### config.mk
export PLATFORM = ihp-sg13g2
export DESIGN_NAME = ifetch_unit
export DESIGN_NICKNAME = d
export VERILOG_FILES = /design/src/rtl/ifetch_pkg.sv /design/src/rtl/ifetch_perf_ctr.sv /design/src/rtl/ifetch_unit.sv
export SDC_FILE = /design/constraint.sdc
export NUM_CORES = 1
export LEC_CHECK = 0
export ABC_AREA = 1
export BUFFER_PORTS_ARGS = -buffer_cell sg13g2_buf_2
export CORE_AREA = 20 20 83 86
export DETAILED_ROUTE_END_ITERATION = 12
export DIE_AREA = 0 0 103 106
export PLACE_DENSITY = 0.93
export SETUP_SLACK_MARGIN = 0.02
export SLEW_MARGIN = 20
export SYNTH_ARGS = -nofsm -noshare
export SYNTH_HDL_FRONTEND = slang
export SYNTH_SLANG_ARGS = --single-unit
### constraint.sdc
create_clock -name clk -period 2.3 [get_ports clk]
set_clock_uncertainty 0.15 [all_clocks]
set_input_delay 0.575 -clock clk [delete_from_list [all_inputs] [get_ports clk]]
set_output_delay 0.575 -clock clk [all_outputs]
set_load 0.02 [all_outputs]
### src/rtl/ifetch_pkg.sv
// ----------------------------------------------------------------------------
// ifetch_pkg
//   Shared definitions for the instruction fetch stage: default widths, the
//   reset fetch address and the fetch state encoding.
//   No ports (package).
// ----------------------------------------------------------------------------
package ifetch_pkg;

    localparam int         IFETCH_ADDR_W   = 8;
    localparam int         IFETCH_DATA_W   = 8;
    localparam logic [7:0] IFETCH_RESET_PC = 8'h00;

    // BOOT: first issue after reset; RUN: issuing every cycle; HALT: issue stopped.
    typedef enum logic [1:0] {
        BOOT = 2'd0,
        RUN  = 2'd1,
        HALT = 2'd2
    } ifetch_state_e;

endpackage

### src/rtl/ifetch_perf_ctr.sv
// ----------------------------------------------------------------------------
// ifetch_perf_ctr
//   16-bit event counter that sticks at 16'hFFFF instead of wrapping.
//   Ports:
//     clk    in   rising-edge clock
//     reset  in   synchronous, active-low clear
//     inc    in   count one event this cycle
//     count  out  current count
// ----------------------------------------------------------------------------
module ifetch_perf_ctr (
    input  logic        clk,
    input  logic        reset,
    input  logic        inc,
    output logic [15:0] count
);

    logic [15:0] count_q;
    logic [15:0] count_d;

    always_comb begin
        count_d = count_q;
        if (inc && (count_q != 16'hFFFF)) begin
            count_d = count_q + 16'd1;
        end
    end

    always_ff @(posedge clk) begin
        if (!reset) begin
            count_q <= '0;
        end else begin
            count_q <= count_d;
        end
    end

    assign count = count_q;

endmodule

### src/rtl/ifetch_unit.sv
// ----------------------------------------------------------------------------
// ifetch_unit
//   Instruction fetch stage. Owns the PC, drives the instruction memory
//   address, absorbs the memory's 1-cycle read latency and hands each fetched
//   instruction to decode over a valid/ready handshake. Supports stall,
//   branch redirect, halt and silent PC wrap-around.
//   Optional feature macro: IFETCH_PERF_EN (adds fetch_count / stall_count).
//   Ports:
//     clk            in   rising-edge clock
//     reset          in   synchronous, active-low
//     imem_addr      out  address sampled by instruction memory at next edge
//     imem_data      in   memory read data, one cycle after its address
//     instr          out  instruction presented to decode
//     instr_pc       out  address of instr
//     instr_valid    out  instr / instr_pc valid
//     instr_ready    in   decode accepts when valid & ready
//     redirect_valid in   taken branch/jump pulse
//     redirect_pc    in   redirect target
//     halt           in   stop fetching after the instruction in flight
//     fetch_count    out  (IFETCH_PERF_EN) accepted instructions, saturating
//     stall_count    out  (IFETCH_PERF_EN) valid-but-not-ready cycles, saturating
// ----------------------------------------------------------------------------
module ifetch_unit
    import ifetch_pkg::*;
#(
    parameter int                ADDR_W   = IFETCH_ADDR_W,
    parameter int                DATA_W   = IFETCH_DATA_W,
    parameter logic [ADDR_W-1:0] RESET_PC = ADDR_W'(IFETCH_RESET_PC)
) (
    input  logic              clk,
    input  logic              reset,
    output logic [ADDR_W-1:0] imem_addr,
    input  logic [DATA_W-1:0] imem_data,
    output logic [DATA_W-1:0] instr,
    output logic [ADDR_W-1:0] instr_pc,
    output logic              instr_valid,
    input  logic              instr_ready,
    input  logic              redirect_valid,
    input  logic [ADDR_W-1:0] redirect_pc,
    input  logic              halt
`ifdef IFETCH_PERF_EN
    ,
    output logic [15:0]       fetch_count,
    output logic [15:0]       stall_count
`endif
);

    ifetch_state_e     state_q, state_d;
    logic [ADDR_W-1:0] fetch_pc_q, fetch_pc_d;
    logic [ADDR_W-1:0] resp_pc_q, resp_pc_d;
    logic              resp_valid_q, resp_valid_d;
    logic [ADDR_W-1:0] addr_sel;
    logic              stall;

    // Decode holds a valid instruction: keep re-reading that word so
    // imem_data stays stable until it is taken.
    assign stall = resp_valid_q & ~instr_ready;

    always_comb begin
        // NOTE: every signal gets a default before the branches, so no path
        // leaves it unassigned and no latch is inferred.
        fetch_pc_d   = fetch_pc_q;
        resp_pc_d    = resp_pc_q;
        resp_valid_d = resp_valid_q;
        state_d      = state_q;
        addr_sel     = resp_pc_q;

        if (redirect_valid) begin
            addr_sel     = redirect_pc;
            resp_pc_d    = redirect_pc;
            resp_valid_d = 1'b1;
            fetch_pc_d   = redirect_pc + ADDR_W'(1);
            state_d      = RUN;
        end else if (stall) begin
            // Address already points at resp_pc; only the halt request moves.
            if ((state_q == RUN) && halt) begin
                state_d = HALT;
            end
        end else if ((state_q == BOOT) || (state_q == RUN)) begin
            addr_sel     = fetch_pc_q;
            resp_pc_d    = fetch_pc_q;
            resp_valid_d = 1'b1;
            fetch_pc_d   = fetch_pc_q + ADDR_W'(1);   // wraps modulo 2^ADDR_W
            // Halt is ignored in BOOT; the fetch issued this cycle still lands.
            state_d      = ((state_q == RUN) && halt) ? HALT : RUN;
        end else begin
            // Halted and not stalled: the held instruction (if any) was taken.
            resp_valid_d = 1'b0;
        end
    end

    always_ff @(posedge clk) begin
        // NOTE: reset is sampled on the clock edge only; state uses
        // non-blocking assignments so all flops update from pre-edge values.
        if (!reset) begin
            state_q      <= BOOT;
            fetch_pc_q   <= RESET_PC;
            resp_pc_q    <= RESET_PC;
            resp_valid_q <= 1'b0;
        end else begin
            state_q      <= state_d;
            fetch_pc_q   <= fetch_pc_d;
            resp_pc_q    <= resp_pc_d;
            resp_valid_q <= resp_valid_d;
        end
    end

    // While reset is held the outputs are forced, so they are clean even
    // before the first reset edge and regardless of redirect inputs.
    assign imem_addr   = reset ? addr_sel  : RESET_PC;
    assign instr_pc    = reset ? resp_pc_q : RESET_PC;
    assign instr       = imem_data;
    // A same-cycle redirect kills the wrong-path instruction on the bus.
    assign instr_valid = reset & resp_valid_q & ~redirect_valid;

`ifdef IFETCH_PERF_EN
    logic accept_evt;
    logic stall_evt;

    assign accept_evt = instr_valid & instr_ready;
    assign stall_evt  = instr_valid & ~instr_ready;

    ifetch_perf_ctr u_fetch_ctr (
        .clk   (clk),
        .reset (reset),
        .inc   (accept_evt),
        .count (fetch_count)
    );

    ifetch_perf_ctr u_stall_ctr (
        .clk   (clk),
        .reset (reset),
        .inc   (stall_evt),
        .count (stall_count)
    );
`endif

endmodule

Word level (Yosys, flattened, before mapping)
Cells that the tools add are included.

cells by class
  add/subtract/negate cells = 2
  bitwise logic cells = 6
  reductions and logical operators = 10
  mux-type cells = 16
  eq/ne operators = 4

operators with widths
  kind                                                                     number
  8-bit 2-to-1 mux                                                         8
  8-bit by 1-bit adder with 8-bit output, second input constant            2
  2-bit 2-to-1 mux                                                         4
  2-bit AND reduction                                                      3
  1-bit 2-to-1 mux                                                         4
  2-bit nonzero test                                                       2
  1-bit AND                                                                3
  3-bit by 2-bit inequality test with 1-bit output, second input constant  1
  1-bit NOT                                                                3
  3-bit nonzero test                                                       1
  2-bit by 1-bit equality test with 1-bit output, second input constant    1
  2-bit zero test                                                          1
  2-bit by 1-bit inequality test with 1-bit output, second input constant  1
  2-bit inequality test, second input constant                             1
  2-bit OR reduction                                                       1
  1-bit logical AND                                                        1
  1-bit logical OR                                                         1

word-level totals
  bits of input ports = 21
  output and inout port bits = 25
  word-level logic and storage cells = 43
  register bits = 19

Depth between registers and ports, before layout
  word-level depth = 6
  depth in mapped cells = 9
  depth with buffers taken out = 9

Least setup slack after synthesis
No wires, ideal clock.

  kind = in2out
  from = input port instr_ready
  to = output port imem_addr[7]
  slack = 365 ps
  buffers on the path = 1
  required time = 1,575 ps
  stages on the path = 5
  arrival = 1,210 ps
  path through = inv_1 a21oi_1 buf_1 nor3_1 nor3_1

on the way
  word-level cells in the longest chain between the ends = 5

ends and longest elaborated chain
  what              line               RTL
  start, declared   ifetch_unit.sv:37  input logic instr_ready,
  1-bit NOT         ifetch_unit.sv:57  assign stall = resp_valid_q & ~instr_ready;
  1-bit AND         ifetch_unit.sv:57
  8-bit 2-to-1 mux  ifetch_unit.sv:74  end else if (stall) begin
  8-bit 2-to-1 mux  ifetch_unit.sv:68  if (redirect_valid) begin
  8-bit 2-to-1 mux  --
  end, declared     ifetch_unit.sv:32  output logic [ADDR_W-1:0] imem_addr,

Every way passes these cells.

Worst setup path in the final report
  from = input port instr_ready
  to = output port imem_addr[5]

Same word-level chain as after synthesis.

==> flow_summary.json <==
{
  "cts_buffer_depth": 2,
  "first_pass_iters": 4,
  "port_buffers": 29,
  "track_usage": 0.0568,
  "cp-start-kind": "input pin",
  "ys_types": 21,
  "r2r_start": "fetch_pc_q[0]$_SDFFE_PN0P_",
  "place.gp.congestion": 0.481,
  "power.leakage_nw": 93.0,
  "die-area_mm2": 0.0109,
  "p_comb_frac": 0.157,
  "tns_ps": 0,
  "crit_type": "in -> out",
  "outcome": "finished, final reports clean",
  "slowest_stage": "buf_1",
  "num_vias": 1144,
  "wl_metal4_um": 292,
  "drive_gt1_frac": 0.228,
  "required_ps": 1570,
  "crit_buf_inv": 5,
  "clk_latency_ps": 200,
  "critPathMaxStageDelay_ps": 170,
  "placementRows": 16,
  "grt_pass1_wl_um": 6660,
  "critPathMaxFanout": 6,
  "detail_route.wl_per_cell_um": 20.8,
  "ctsHoldBuffers": 0,
  "min_period_ps": 2160,
  "area_growth_pct": 18.5,
  "syn_avg_cell_area_um2": 13.3,
  "crit_top_cell": "a21oi_1",
  "wl_metal3_um": 1490,
  "cts-root-buf": "buf_2",
  "core_mm2": 0.00377,
  "ys_seq_area_frac": 0.442,
  "synth-seq-cells": 19,
  "crit_arrival_ps": 1430,
  "drt_iter0_drc": 117,
  "fin_nets": 228,
  "grt_max_degree": 9,
  "nWellTaps": 0,
  "slew_headroom": 0.904,
  "die_h_um": 106,
  "ios": 46,
  "min_from": "resp_valid_q$_SDFFE_PN0P_",
  "ctsResizeCount": 0,
  "final_common_cell": "buf_2",
  "p_int_mw": 0.561,
  "synth_top_area_share": 0.442,
  "mostFrequentLayoutCells": "34 x buf_2, 25 x nand2_1, 23 x inv_1",
  "grt_pass1_vias": 1056,
  "syn_inst": 158,
  "final_antenna_net_count": 0,
  "p_sw_mw": 0.154,
  "n_antenna_cell": 0,
  "power.density_mw_per_mm2": 286,
  "p_seq_frac": 0.676,
  "start_util": 0.558,
  "antenna_found_initial": 0,
  "rsz0062_at_grt": "no",
  "maxCapViolations": 0,
  "netlist_area_mm2": 0.00211,
  "wl_um": 4280,
  "yosys_warnings": 1,
  "cts_buffers": 5,
  "die_w_um": 103,
  "overflow": 0,
  "clkPwrFrac": 0.167,
  "vdd.ir_drop.worst_v": 0.00207,
  "setup_viol": 0,
  "cts_max_level": 2,
  "drv_fanout": 0,
  "crit_path_end_kind": "primary output",
  "drc_errors": 0,
  "tightest_slew_ps": 242,
  "worstPathCellList": "buf_2, inv_1, a21oi_1, buf_1, buf_1, a21oi_1, o21ai_1, a21oi_1, buf_2",
  "hold_path_class": "reg -> reg",
  "min_period_over_period": 0.937,
  "swShare": 0.215,
  "path_delay_family": "buffers and inverters",
  "via_per_inst": 5.55,
  "crit_start": "instr_ready",
  "place_hpwl_um": 3590,
  "synth.largest_area_cell": "dfrbpq_1",
  "clkSlewWorstSetupHoldPaths_ps": 50,
  "wirelength_metal2_um": 2490,
  "slew_violations": 0,
  "post-cts-setup-buffer-count": 0,
  "worst_hold_slack_ps": 193,
  "synthTopCellsByArea": "dfrbpq_1 44%, nand2_1 8.6%, a21oi_1 7.8%",
  "clock-sinks": 19,
  "final_hold_viol_count": 0,
  "fmax_ghz": 0.464,
  "cts_tree": "done"
}
## metal layers
metal / global-route usage / part of all wire / vias to the layer above
Metal5: 0 / 0 / -
Metal4: 0.00138 / 0.068 / 0
Metal3: 0.0635 / 0.35 / 55
Metal2: 0.181 / 0.58 / 506
Metal1: - / - / 583
## sequential cells by signal, summed over array words and instances (netlist names)
signal / cells
resp_valid_q: 1
resp_pc_q: 8
fetch_pc_q: 8
state_q: 2
## Yosys cell counts (all sizes together)
master and instances:
o21ai 16, tiehi 1, dfrbpq 19, a21oi 18, inv 23, xnor2 3, nor2 7, nand2 32
buf 13, nor3 4, nor2b 5, nand4 2, nand2b 8, nand3 7
## final timing paths
kind                            slack [ps]                          to  depth (start not counted)
worst max register to register        1060  fetch_pc_q[7]$_SDFFE_PN0P_                          8
worst min register to register         190   resp_valid_q$_SDFFE_PN0P_                          2
worst min-delay path                   190   resp_valid_q$_SDFFE_PN0P_                          2
worst max-delay path                   140                imem_addr[5]                          9
## power groups by stage
stage / Clock (mW) / Sequential [mW] / Combinational [mW]
after floorplan: 0 / 0.487 / 0.0822
after global placement: 0 / 0.490 / 0.106
after detailed placement: 0 / 0.490 / 0.111
after CTS: 0.121 / 0.483 / 0.111
after global routing: 0.132 / 0.485 / 0.124
final: 0.119 / 0.483 / 0.112
## cells by family after synthesis
group	synth area share
flops	0.442
other cells	0.00345
compound gates	0.146
xor+xnor	0.0207
buf+inv	0.115
simple gates	0.272
## final cells by class
cell class	instances	area, um2
clock buffer	5	45.4
clock inverter	1	5.44
fill	190	1280
inverter	23	131
multi-input combinational	102	925
sequential	19	931
tie	19	138
timing repair buffer	37	321
## worst reg2reg max path, delay by kind of cell (launching register included)
family	cells	stage delay, ps
AND/OR/NAND/NOR	8	750
flip-flops	1	220
## per-stage QoR
step,instance area [um2],worst slack [ps],instances,utilization,power (mW)
after floorplan,2240,365,176,-,0.570
after global placement,2450,185,200,0.648,0.596
after detailed placement,2450,154,200,0.648,0.601
after CTS,2500,152,206,0.662,0.716
after global routing,2500,49.8,206,0.662,0.740
final,2500,145,206,0.662,0.715
(Power assumes the default switching activity.)
